File: src/rtl/pkt_tx_serializer_pkg.sv
// Shared network definitions: packet type codes, per-type payload lengths,
// header layout and captured-field slots used by the TX serializer.
package pkt_tx_serializer_pkg;

  typedef enum logic [2:0] {
    PKT_HB      = 3'b000,
    PKT_CHE     = 3'b001,
    PKT_INV     = 3'b010,
    PKT_MR      = 3'b011,
    PKT_CHT     = 3'b100,
    PKT_DATA    = 3'b101,
    PKT_SOS     = 3'b110,
    PKT_INVALID = 3'b111
  } pkt_type_e;

  typedef enum logic [1:0] {
    ST_IDLE = 2'd0,
    ST_SEND = 2'd1,
    ST_DONE = 2'd2
  } tx_state_e;

  localparam int unsigned TYPE_W     = 3;
  localparam int unsigned LEN_W      = 5;
  localparam int unsigned IDX_W      = 3;
  localparam int unsigned HDR_W      = 16;
  localparam int unsigned HDR_TYPE_LSB = 13;
  localparam int unsigned HDR_LEN_LSB  = 8;

  localparam int unsigned LEN_HB   = 3;
  localparam int unsigned LEN_INV  = 3;
  localparam int unsigned LEN_MR   = 4;
  localparam int unsigned LEN_CHT  = 3;
  localparam int unsigned LEN_DATA = 5;

  // Slots of the captured-field array
  localparam int unsigned NUM_FIELDS = 7;
  localparam int unsigned F_SRC      = 0;
  localparam int unsigned F_ENERGY   = 1;
  localparam int unsigned F_QVALUE   = 2;
  localparam int unsigned F_SRCHOPS  = 3;
  localparam int unsigned F_DEST     = 4;
  localparam int unsigned F_CHOSENCH = 5;
  localparam int unsigned F_HOPSCH   = 6;

  function automatic logic is_tx_type(input logic [TYPE_W-1:0] t);
    return !((t == PKT_CHE) || (t == PKT_INVALID));
  endfunction

  function automatic logic [LEN_W-1:0] pkt_len(input logic [TYPE_W-1:0] t);
    logic [LEN_W-1:0] len;
    case (pkt_type_e'(t))
      PKT_HB:             len = LEN_W'(LEN_HB);
      PKT_INV:            len = LEN_W'(LEN_INV);
      PKT_MR:             len = LEN_W'(LEN_MR);
      PKT_CHT:            len = LEN_W'(LEN_CHT);
      PKT_DATA, PKT_SOS:  len = LEN_W'(LEN_DATA);
      default:            len = '0;
    endcase
    return len;
  endfunction

  function automatic logic [HDR_W-1:0] pkt_header(input logic [TYPE_W-1:0] t);
    logic [HDR_W-1:0] h;
    h = '0;
    h[HDR_TYPE_LSB +: TYPE_W] = t;
    h[HDR_LEN_LSB +: LEN_W]   = pkt_len(t);
    return h;
  endfunction

endpackage

File: src/rtl/pkt_tx_serializer_word_sel.sv
// Stateless selector: maps (packet type, word index, captured fields) to the
// serial word; index 0 is the header, indices beyond LEN give zero.
module pkt_word_sel
  import pkt_tx_serializer_pkg::*;
#(
  parameter int unsigned WORD_WIDTH = 16
) (
  input  logic [TYPE_W-1:0]                     i_type,
  input  logic [IDX_W-1:0]                      i_idx,
  input  logic [NUM_FIELDS-1:0][WORD_WIDTH-1:0] i_fields,
  output logic [WORD_WIDTH-1:0]                 o_word_c
);

  always_comb begin
    o_word_c = '0;
    if (i_idx == '0) begin
      o_word_c = WORD_WIDTH'(pkt_header(i_type));
    end else begin
      case (pkt_type_e'(i_type))
        PKT_HB: begin
          case (i_idx)
            3'd1:    o_word_c = i_fields[F_SRC];
            3'd2:    o_word_c = i_fields[F_SRCHOPS];
            3'd3:    o_word_c = i_fields[F_ENERGY];
            default: o_word_c = '0;
          endcase
        end
        PKT_INV: begin
          case (i_idx)
            3'd1:    o_word_c = i_fields[F_SRC];
            3'd2:    o_word_c = i_fields[F_CHOSENCH];
            3'd3:    o_word_c = i_fields[F_HOPSCH];
            default: o_word_c = '0;
          endcase
        end
        PKT_MR: begin
          case (i_idx)
            3'd1:    o_word_c = i_fields[F_SRC];
            3'd2:    o_word_c = i_fields[F_DEST];
            3'd3:    o_word_c = i_fields[F_ENERGY];
            3'd4:    o_word_c = i_fields[F_QVALUE];
            default: o_word_c = '0;
          endcase
        end
        PKT_CHT: begin
          case (i_idx)
            3'd1:    o_word_c = i_fields[F_SRC];
            3'd2:    o_word_c = i_fields[F_DEST];
            3'd3:    o_word_c = i_fields[F_CHOSENCH];
            default: o_word_c = '0;
          endcase
        end
        PKT_DATA, PKT_SOS: begin
          case (i_idx)
            3'd1:    o_word_c = i_fields[F_SRC];
            3'd2:    o_word_c = i_fields[F_DEST];
            3'd3:    o_word_c = i_fields[F_ENERGY];
            3'd4:    o_word_c = i_fields[F_QVALUE];
            3'd5:    o_word_c = i_fields[F_SRCHOPS];
            default: o_word_c = '0;
          endcase
        end
        default: o_word_c = '0;
      endcase
    end
  end

endmodule

File: src/rtl/pkt_tx_serializer.sv
// Captures reward-stage fields on a rising reward_done and streams the packet
// as header + payload words over a valid/ready interface; counts dropped requests.
module pkt_tx_serializer
  import pkt_tx_serializer_pkg::*;
#(
  parameter int unsigned WORD_WIDTH = 16,
  parameter int unsigned DROP_CNT_W = 8
) (
  input  logic                  clk,
  input  logic                  nrst,
  input  logic                  reward_done,
  input  logic [WORD_WIDTH-1:0] rSourceID,
  input  logic [WORD_WIDTH-1:0] rEnergyLeft,
  input  logic [WORD_WIDTH-1:0] rQValue,
  input  logic [WORD_WIDTH-1:0] rSourceHops,
  input  logic [WORD_WIDTH-1:0] rDestinationID,
  input  logic [WORD_WIDTH-1:0] rChosenCH,
  input  logic [WORD_WIDTH-1:0] rHopsFromCH,
  input  logic [TYPE_W-1:0]     rPacketType,
  output logic [WORD_WIDTH-1:0] tx_data,
  output logic                  tx_valid,
  output logic                  tx_last,
  input  logic                  tx_ready,
  output logic                  busy,
  output logic                  tx_done,
  output logic [DROP_CNT_W-1:0] drop_cnt
);

  tx_state_e                            r_state, w_state_nxt;
  logic [TYPE_W-1:0]                    r_type, w_type_nxt;
  logic [IDX_W-1:0]                     r_idx, w_idx_nxt;
  logic [NUM_FIELDS-1:0][WORD_WIDTH-1:0] r_fields, w_fields_nxt, w_cap_fields;
  logic                                 r_rd_d, r_armed;
  logic [WORD_WIDTH-1:0]                r_tx_data;
  logic                                 r_tx_valid, r_tx_last, r_busy, r_tx_done;
  logic [DROP_CNT_W-1:0]                r_drop_cnt;
  logic                                 w_trig, w_hs, w_drop, w_send_nxt;
  logic [WORD_WIDTH-1:0]                w_word_nxt;

  // r_armed blocks a level already high at reset release from counting as an edge
  assign w_trig = reward_done & ~r_rd_d & r_armed;
  assign w_hs   = r_tx_valid & tx_ready;

  always_comb begin
    w_cap_fields             = '0;
    w_cap_fields[F_SRC]      = rSourceID;
    w_cap_fields[F_ENERGY]   = rEnergyLeft;
    w_cap_fields[F_QVALUE]   = rQValue;
    w_cap_fields[F_SRCHOPS]  = rSourceHops;
    w_cap_fields[F_DEST]     = rDestinationID;
    w_cap_fields[F_CHOSENCH] = rChosenCH;
    w_cap_fields[F_HOPSCH]   = rHopsFromCH;
  end

  always_ff @(posedge clk or negedge nrst) begin
    if (!nrst) begin
      r_state  <= ST_IDLE;
      r_type   <= '0;
      r_idx    <= '0;
      r_fields <= '0;
    end else begin
      r_state  <= w_state_nxt;
      r_type   <= w_type_nxt;
      r_idx    <= w_idx_nxt;
      r_fields <= w_fields_nxt;
    end
  end

  always_comb begin
    w_state_nxt  = r_state;
    w_type_nxt   = r_type;
    w_idx_nxt    = r_idx;
    w_fields_nxt = r_fields;
    w_drop       = 1'b0;
    case (r_state)
      ST_IDLE: begin
        if (w_trig) begin
          if (is_tx_type(rPacketType)) begin
            w_state_nxt  = ST_SEND;
            w_type_nxt   = rPacketType;
            w_idx_nxt    = '0;
            w_fields_nxt = w_cap_fields;
          end else begin
            w_drop = 1'b1;
          end
        end
      end
      ST_SEND: begin
        w_drop = w_trig;
        if (w_hs) begin
          if (r_tx_last) w_state_nxt = ST_DONE;
          else           w_idx_nxt   = r_idx + IDX_W'(1);
        end
      end
      ST_DONE: begin
        w_drop      = w_trig;
        w_state_nxt = ST_IDLE;
      end
      default: w_state_nxt = ST_IDLE;
    endcase
  end

  // Word is selected from next-cycle state so the TX outputs can be registered
  pkt_word_sel #(
    .WORD_WIDTH(WORD_WIDTH)
  ) u_word_sel (
    .i_type  (w_type_nxt),
    .i_idx   (w_idx_nxt),
    .i_fields(w_fields_nxt),
    .o_word_c(w_word_nxt)
  );

  assign w_send_nxt = (w_state_nxt == ST_SEND);

  always_ff @(posedge clk or negedge nrst) begin
    if (!nrst) begin
      r_rd_d     <= 1'b0;
      r_armed    <= 1'b0;
      r_tx_data  <= '0;
      r_tx_valid <= 1'b0;
      r_tx_last  <= 1'b0;
      r_busy     <= 1'b0;
      r_tx_done  <= 1'b0;
      r_drop_cnt <= '0;
    end else begin
      r_rd_d     <= reward_done;
      r_armed    <= r_armed | ~reward_done;
      r_tx_data  <= w_send_nxt ? w_word_nxt : '0;
      r_tx_valid <= w_send_nxt;
      r_tx_last  <= w_send_nxt && (LEN_W'(w_idx_nxt) == pkt_len(w_type_nxt));
      r_busy     <= (w_state_nxt != ST_IDLE);
      r_tx_done  <= (w_state_nxt == ST_DONE);
      if (w_drop && (r_drop_cnt != '1)) r_drop_cnt <= r_drop_cnt + DROP_CNT_W'(1);
    end
  end

  assign tx_data  = r_tx_data;
  assign tx_valid = r_tx_valid;
  assign tx_last  = r_tx_last;
  assign busy     = r_busy;
  assign tx_done  = r_tx_done;
  assign drop_cnt = r_drop_cnt;

endmodule

File: config.mk
export PLATFORM = ihp-sg13g2
export DESIGN_NAME = pkt_tx_serializer
export DESIGN_NICKNAME = d
export VERILOG_FILES = /design/src/rtl/pkt_tx_serializer_pkg.sv /design/src/rtl/pkt_tx_serializer_word_sel.sv /design/src/rtl/pkt_tx_serializer.sv
export SDC_FILE = /design/constraint.sdc
export NUM_CORES = 1
export LEC_CHECK = 0
export ABC_AREA = 1
export BUFFER_PORTS_ARGS = -buffer_cell sg13g2_buf_2
export CAP_MARGIN = 40
export CORE_UTILIZATION = 46
export CTS_CLUSTER_DIAMETER = 120
export DETAILED_ROUTE_END_ITERATION = 7
export PLACE_DENSITY_LB_ADDON = 0.1
export RECOVER_POWER = 25
export SLEW_MARGIN = 25
export SYNTH_ARGS = -nofsm -noshare
export SYNTH_HDL_FRONTEND = slang
export SYNTH_HIERARCHICAL = 1
export SYNTH_SLANG_ARGS = --single-unit
File: constraint.sdc
create_clock -name clk -period 2.75 [get_ports clk]
set_input_delay 0 -clock clk [delete_from_list [all_inputs] [get_ports clk]]
set_output_delay 0 -clock clk [all_outputs]
set_load 0.01 [all_outputs]
* Word level (Yosys, flattened, before mapping)
Cells that the tools add are included.
** Storage, ports and cells
- Bits in registers :: 150
- Output and inout port bits :: 28
- Logic and storage cells :: 82
** Operators by class
- Add/subtract/negate cells :: 2
- Equal/unequal tests :: 18
- Mux-type cells :: 28
- Bitwise gates (word level) :: 6
- Reduce and logical (&&, ||, !) cells :: 10
** Operator list (count)
- 112-bit two-way mux :: 3
- 16-bit case mux with 5 select lines :: 2
- 16-bit case mux with 3 select lines :: 3
- 16-bit case mux with 4 select lines :: 1
- 16-bit two-way mux :: 2
- 3-bit two-way mux :: 7
- 3-bit equality test, second input constant :: 6
- 3-bit by 2-bit equality test with 1-bit output, second input constant :: 4
- 3-bit case mux with 3 select lines :: 1
- 8-bit by 1-bit adder with 8-bit output, second input constant :: 1
- 2-bit two-way mux :: 4
- 8-bit inequality test, second input constant :: 1
- 3-bit by 1-bit equality test with 1-bit output, second input constant :: 2
- 3-bit zero test :: 2
- 3-bit case mux with 2 select lines :: 1
- 3-bit by 5-bit equality test with 1-bit output :: 1
- 2-bit by 1-bit equality test with 1-bit output, second input constant :: 2
- 2-bit equality test, second input constant :: 2
- 2-bit case mux with 2 select lines :: 1
- 2-bit OR reduction :: 2
- 3-bit by 1-bit adder with 3-bit output, second input constant :: 1
- 1-bit bitwise AND :: 3
- 3-bit OR reduction :: 1
- 1-bit logical AND :: 2
- 7 further kinds :: 9

* Logic depth before layout (Yosys ltp)
Gate-level depths: netlist of the first run.
- Word-level depth :: 10
- Gate-level depth with buffers :: 19
- Mapped depth without buffers :: 16

* Cells and area by module
Netlist of the first run, hierarchy kept.
** Modules (own cells, without submodules)
- pkt_tx_serializer :: times used 1, cells each 390, area each 10572.5 sq um, seq. area each 7250.3 sq um
- pkt_word_sel :: times used 1, cells each 390, area each 3135.1 sq um, seq. area each 0.0 sq um

* Least setup slack after synthesis of the first run
Ideal clock, no wire load.
- Kind :: register to register
- From :: register r_state[1]
- To :: register r_tx_data[8] (netlist: tx_data[8])
- Arrival :: 1621 ps
- Setup slack :: 1011 ps
- Stages on the path, launching flop included :: 19
- Cell sequence :: dfrbpq_1 > nor2_1 > nand3_1 > buf_4 > nand2_2 > buf_8 > inv_4 > nand3_1 > inv_1 > inv_1 > nand3_1 > buf_2 > buf_4 > nor2b_1 > a21oi_1 > a21oi_1 > nor2_1 > nand2_1 > nor2b_2
** Between the ends
- Longest elaborated chain between the ends :: 7
- Elaborated cells between the ends (all ways) :: 34
** Ends and longest elaborated chain
- from (decl) :: line pkt_tx_serializer.sv:29 : tx_state_e r_state, w_state_nxt;
- from (signal assigned) :: line pkt_tx_serializer.sv:62 : r_state <= w_state_nxt;
- 2-bit by 1-bit equality test with 1-bit output or 2-bit zero test (tied branches) :: line pkt_tx_serializer.sv:75 : case (r_state)
- 3-bit case mux with 2 select lines (*) :: line pkt_tx_serializer.sv:75
- via w_idx_nxt[2] :: line pkt_tx_serializer.sv:31 : logic [IDX_W-1:0] r_idx, w_idx_nxt;
- 3-bit equality test (tied with other cells) :: line pkt_tx_serializer_word_sel.sv:54 : case (i_idx)
- 16-bit case mux with 5 select lines (tied with other cells) :: line pkt_tx_serializer_word_sel.sv:54
- 16-bit case mux with 5 select lines :: line pkt_tx_serializer_word_sel.sv:19 : case (pkt_type_e'(i_type))
- 16-bit two-way mux (*) :: line pkt_tx_serializer_word_sel.sv:16 : if (i_idx == '0) begin
- via w_word_nxt[8] :: line pkt_tx_serializer.sv:38 : logic [WORD_WIDTH-1:0] w_word_nxt;
- 16-bit two-way mux (*) :: line pkt_tx_serializer.sv:128 : r_tx_data <= w_send_nxt ? w_word_nxt : '0;
- to (signal assigned) :: line pkt_tx_serializer.sv:128
- to (decl) :: line pkt_tx_serializer.sv:34 : logic [WORD_WIDTH-1:0] r_tx_data;
Mark *: on every way through the listed nets, which the timed path passes. The rest lies on a longest branch.
A chain may end at the register's enable or synchronous reset.

==> results of run 1 <==
-- through the flow --
stage	hold WS [ns]	cells	total power, uW	setup WS [ns]	utilization (%)
6_report	0.0829	1146	10200	0.419	63.3
5_1_grt	0.0847	1146	10700	0.211	63.3
4_1_cts	0.0578	1146	10200	0.423	63.5
3_5_place_dp	0.116	968	7580	0.451	51.6
3_3_place_gp	0.114	968	7560	0.480	51.6
2_1_floorplan	0.0322	780	6690	1.01	-
-- worst max-delay path, stage by stage (launching register included) --
cell,delay (ns)
dfrbpq_1,0.22
nor2_1,0.11
nand3_1,0.29
nand2_2,0.15
buf_1,0.26
buf_1,0.27
buf_1,0.24
mux2_1,0.22
inv_1,0.05
a21oi_1,0.06
nor2_1,0.09
nand3_1,0.14
nor2b_1,0.11
-- cell usage in the layout, fill, tap and decap left out, types with 5 or more instances in the layout --
cell	n
o21ai_1	28
buf_2	120
nor2_1	62
buf_16	16
dfrbpq_1	148
dlygate4sd3_1	117
mux2_1	112
inv_1	60
nand3_1	43
a21oi_1	24
buf_1	96
nand2_1	171
nor2_2	7
nor2b_1	58
nand2_2	14
a22oi_1	5
buf_8	33
-- final timing paths --
| kind | start | end | slack [ns] | cells past startpoint |
|---|---|---|---|---|
| worst max-delay path | r_state[0] | tx_data[10] | 0.42 | 12 |
| worst max register to register | r_state[0] | tx_data[10] | 0.42 | 12 |
| worst min-delay path | rPacketType[0] | r_type[1] | 0.08 | 5 |
| min in group asynchronous | nrst | r_fields[36] | 0.38 | 2 |
| max in group asynchronous | nrst | r_fields[30] | 1.56 | 5 |
| worst min register to register | drop_cnt[7] | drop_cnt[7] | 0.29 | 1 |
-- power by group through the flow --
stage	registers [uW]	logic (uW)	clock network, uW
finish	4460	3220	2490
global route	4510	3550	2610
CTS	4470	3230	2520
detailed placement	4490	3090	0
global placement	4470	3090	0
floorplan	4440	2240	0
-- area by class of cell --
class	instances	area, sq um
Clock inverter	12	65.3
Inverter	53	301
Clock buffer	49	1500
Sequential cell	148	7250
Fill cell	1456	10800
Timing Repair Buffer	333	3700
Multi-Input combinational cell	551	5740
-- cell families after synthesis --
group                     after synthesis
and+or+nand+nor                       371
buffers and inverters                  81
xor gates and xnor gates                7
muxes                                 112
DFF                                   148
AOI/OAI and AO/OA                      61
-- metal layers --
layer,wire length (microns),global-route usage [%],vias to the layer above,part of all wire [%]
Metal3,15300,17.1,195,45
Metal2,16800,24.9,3140,50
Metal5,26,0,-,0.077
Metal4,1750,1.02,15,5.2
Metal1,-,-,3386,-
-- flip-flops by register name (all words and copies together), names as in the netlist, 2 cells and up --
name / flops
r_type: 3
tx_data: 16
drop_cnt: 8
r_idx: 3
r_fields: 112
r_state: 2
==> impl_metrics.env, run 1 <==
export IMPL_yosys_cell_types_count=29
export IMPL_outcome="complete, but fails checks"
export IMPL_intPower_uw=7390
export IMPL_yosys_area_share_simple_pct=22.1
export IMPL_worstPathArrival_ns=2.57
export IMPL_combPwrFrac_pct=31.6
export IMPL_hold_viol_final=0
export IMPL_ys_ff_latch=148
export IMPL_hpwlAfterDp_microns=26200
export IMPL_p_seq_share_pct=43.9
export IMPL_timing_fmax_ghz=0.429
export IMPL_drc_errors=0
export IMPL_grt_overflow_total=0
export IMPL_numCtsBuffers=49
export IMPL_grt_max_degree=17
export IMPL_clock_skew_ns=0.00641
export IMPL_cts_buffer_depth=3
export IMPL_ys_flop_type="dfrbpq_1"
export IMPL_critPathKind="flop to flop"
export IMPL_yosysSeqAreaShare_pct=52.9
export IMPL_crit_required_ns=2.99
export IMPL_core_region_area_sq_um=29300
export IMPL_drt_pass1_iter_count=4
export IMPL_min_period_ns=2.33
export IMPL_fin_setup_tns_ns=0
export IMPL_nWellTaps=0
export IMPL_tightest_slew_ns=0.427
export IMPL_clkPwrFrac_pct=24.5
export IMPL_rows=45
export IMPL_initial_utilization_pct=46.8
export IMPL_ctsHoldBuffers=117
export IMPL_synth_comb_area_leader="simple AND/OR/NAND/NOR gates"
export IMPL_synthXorXnorAreaFrac_pct=0.741
export IMPL_grt_total_usage_pct=10.5
export IMPL_synth_nets=899
export IMPL_yosysTopAreaCellShare_pct=52.9
export IMPL_max_slew_margin_pct=83.0
export IMPL_post_cts_resized=0
export IMPL_port_buffers=146
export IMPL_synth_area_mux_share_pct=14.8
export IMPL_slew_violations=0
export IMPL_cts_htree_levels=5
export IMPL_grt_pass1_wl_microns=50700
export IMPL_area_delta_synth_final_pct=35.4
export IMPL_vias=6736
export IMPL_critPathCaptureType="flop"
export IMPL_cts_root_buf="buf_8"
export IMPL_irDropWorstVdd_mv=22.3
export IMPL_syn_inst=780
export IMPL_drt_iter0_drc=297
export IMPL_final_net_count=1255
export IMPL_drt_total_wl_microns=33800
export IMPL_clk_pin_slew_ns=0.02
export IMPL_wire_per_inst_microns=29.5
export IMPL_p_leak_uw=0.831
export IMPL_postRouteAntennaNets=0
export IMPL_yosys_warnings=4
export IMPL_via_per_inst=5.88
export IMPL_synth_area_per_cell_sq_um=17.6
export IMPL_clkLatencyLatePin_ns=0.37
export IMPL_powerDensity_nw_per_um2=549
export IMPL_die_area_sq_um=43100
export IMPL_ys_top_cells_by_count="nand2_1, dfrbpq_1, mux2_1"
export IMPL_path_max_fanout=8
export IMPL_die_h_microns=208
export IMPL_final_cell_area_sq_um=18600
export IMPL_cts_tree="built"
export IMPL_yosys_area_top_type="dfrbpq_1"
export IMPL_antenna_found_initial=0
export IMPL_place_gp_congestion=0.562
export IMPL_pin_count=147
export IMPL_syn_cell_area_sq_um=13700
export IMPL_grt_pass1_vias=7155
export IMPL_switching_share_pct=27.4
export IMPL_rsz0062_at_grt="false"
export IMPL_dieWidth_microns=208
export IMPL_drv_cap=0
export IMPL_drive_above_1_share_pct=17.8
export IMPL_synth_area_leaders="dfrbpq_1, mux2_1, nand2_1"
export IMPL_violations="fanout limit"
export IMPL_dpl_cell_area_sq_um=15100
export IMPL_hold_class="input port to flop"
export IMPL_cp_start_kind="flop"
export IMPL_synth_compound_area_share_pct=4.23
export IMPL_setup_viol=0
export IMPL_clock_sinks=148
export IMPL_diodes=0
export IMPL_drv_fanout=1
export IMPL_final_period_utilization_pct=84.8
export IMPL_power_switching_uw=2780
export IMPL_yosysMostFrequentCell="nand2_1"
export IMPL_cts_setup_buffers=0
(Power assumes the default switching activity.)
==> run 2: changes to the inputs <==
==> constraint.sdc (replaced) <==
create_clock -name clk -period 2.2 [get_ports clk]
set_input_delay 0 -clock clk [delete_from_list [all_inputs] [get_ports clk]]
set_output_delay 0 -clock clk [all_outputs]
set_load 0.01 [all_outputs]
==> impl_metrics.env, run 2 (synthesis results as in run 1) <==
export IMPL_dieWidth_microns=208
export IMPL_p_leak_uw=0.818
export IMPL_postRouteAntennaNets=0
export IMPL_final_cell_area_sq_um=18800
export IMPL_rows=45
export IMPL_path_max_fanout=7
export IMPL_die_area_sq_um=43100
export IMPL_outcome="complete, but fails checks"
export IMPL_setup_viol=0
export IMPL_hold_viol_final=0
export IMPL_cp_slowest_cell="dfrbpq_1"
export IMPL_drc_errors=0
export IMPL_initial_utilization_pct=46.8
export IMPL_area_delta_synth_final_pct=36.8
export IMPL_cp_start_kind="flop"
export IMPL_grt_total_usage_pct=10.4
export IMPL_critPathTopFamily="simple AND/OR/NAND/NOR gates"
export IMPL_violations="fanout limit"
export IMPL_crit_required_ns=2.44
export IMPL_grt_pass1_wl_microns=50000
export IMPL_clk_pin_slew_ns=0.02
export IMPL_pin_count=147
export IMPL_via_per_inst=5.80
export IMPL_clock_sinks=148
export IMPL_slew_violations=0
export IMPL_hold_ws_ns=0.0477
export IMPL_drt_iter0_drc=422
export IMPL_place_gp_congestion=0.552
export IMPL_drv_fanout=1
export IMPL_drt_total_wl_microns=33700
export IMPL_clock_skew_ns=0.00441
export IMPL_clkLatencyLatePin_ns=0.37
export IMPL_cpPeakStageDelay_ns=0.23
export IMPL_final_period_utilization_pct=92.3
export IMPL_drt_pass1_iter_count=5
export IMPL_max_slew_margin_pct=85.3
export IMPL_min_period_ns=2.03
export IMPL_cts_buffer_depth=3
export IMPL_drv_cap=0
export IMPL_final_common_cell="nand2_1"
export IMPL_timing_fmax_ghz=0.492
export IMPL_final_net_count=1278
export IMPL_worstPathCellList="nor2_1 -> nand3_1 -> buf_2 -> nand3_1 -> nand2_2 -> nor2_2 -> inv_1 -> nor2_2 -> buf_1 -> buf_1 -> buf_1 -> buf_1 -> buf_1 -> nand2_1 -> nand2_1 -> nor2_1 -> nand2_1 -> nor2b_1"
export IMPL_critPathCaptureType="flop"
export IMPL_cts_root_buf="buf_8"
export IMPL_powerDensity_nw_per_um2=684
export IMPL_cpMostUsedCell="buf_1"
export IMPL_worst_path_buf_inv=7
export IMPL_cts_htree_levels=5
export IMPL_irDropWorstVdd_mv=52.7
export IMPL_largest_reg_flops=112
export IMPL_numCtsBuffers=49
export IMPL_final_cell_mix="nand2_1, dfrbpq_1, buf_2"
export IMPL_dp_slack_ns=0.163
export IMPL_finalPower_uw=12800
export IMPL_vias=6781
export IMPL_grt_overflow_total=0
export IMPL_grt_max_degree=17
export IMPL_cts_tree="built"
export IMPL_finalWorstSetupSlack_ns=0.169
export IMPL_port_buffers=146
export IMPL_critPathKind="flop to flop"
export IMPL_diodes=0
export IMPL_hold_class="input port to flop"
export IMPL_grt_pass1_vias=7089
export IMPL_dpl_cell_area_sq_um=15300
export IMPL_drive_above_1_share_pct=18.8
export IMPL_tightest_slew_ns=0.368
export IMPL_hpwlAfterDp_microns=26000
export IMPL_wire_per_inst_microns=28.9
export IMPL_regMostFlops="r_fields"
export IMPL_die_h_microns=208
export IMPL_worstPathArrival_ns=2.27
export IMPL_nWellTaps=0
export IMPL_core_region_area_sq_um=29300
export IMPL_antenna_found_initial=0
## run 2: changes by cell type in the layout (fill, tap and decap cells not counted)
cell,previous run,this run
a21oi_1,24,23
a21oi_2,2,3
buf_1,96,108
buf_2,120,130
buf_4,0,2
dlygate4sd3_1,117,116
inv_1,60,58
inv_2,4,6
nand2_1,171,170
nand2_2,14,15
## run 2: worst min-delay path, stage by stage
cell	delay, ns
buf_2	0.08
nand2_2	0.04
nand2_2	0.10
buf_1	0.14
## run 2: power breakdown
group | internal (uW) | total (uW) | switching (uW)
Clock | 2170 | 3110 | 940
Sequential | 5330 | 5600 | 266
Combinational | 1820 | 4120 | 2310
Total | 9320 | 12800 | 3510
## run 2: routing by layer
metal / up-vias / wire, microns / track usage (%)
Metal2: 3122 / 16900 / 24.8
Metal4: 0 / 1650 / 0.575
Metal5: - / 0 / 0
Metal3: 223 / 15200 / 16.9
Metal1: 3436 / - / -
## run 2: layout make-up
class,instances,area [sq um]
multi-input combinational,551,5750
timing repair buffer,356,3890
clock inverter,12,65.3
fill,1456,10600
clock buffer,49,1500
inverter,53,305
sequential,148,7250
## run 2: path summary, 6_finish.rpt
check / start / endpoint / slack [ns] / cells after the start
worst max-delay path: r_state[1] / tx_data[4] / 0.17 / 18
worst min-delay path: rPacketType[2] / r_type[2] / 0.05 / 4
worst max register to register: r_state[1] / tx_data[4] / 0.17 / 18
worst min register to register: r_armed / r_armed / 0.29 / 1
max in group asynchronous: nrst / r_fields[15] / 1.01 / 5
min in group asynchronous: nrst / r_fields[37] / 0.47 / 2
## run 2: what timing repair did
| action | CTS | global route |
|---|---|---|
| setup buffers | 0 | 9 |
| endpoints found under the setup margin | 0 | 9 |
| gates resized for setup | 0 | 8 |
| hold endpoints to repair | 118 | 0 |
| hold buffers | 116 | 0 |
## run 2: per-stage QoR
stage	cells	utilization (%)	setup TNS, ns
after floorplan	780	-	0
after global placement	983	52.1	0
after detailed placement	983	52.1	0
after CTS	1160	63.9	0
after global routing	1169	64.0	-0.00287
final	1169	64.0	0
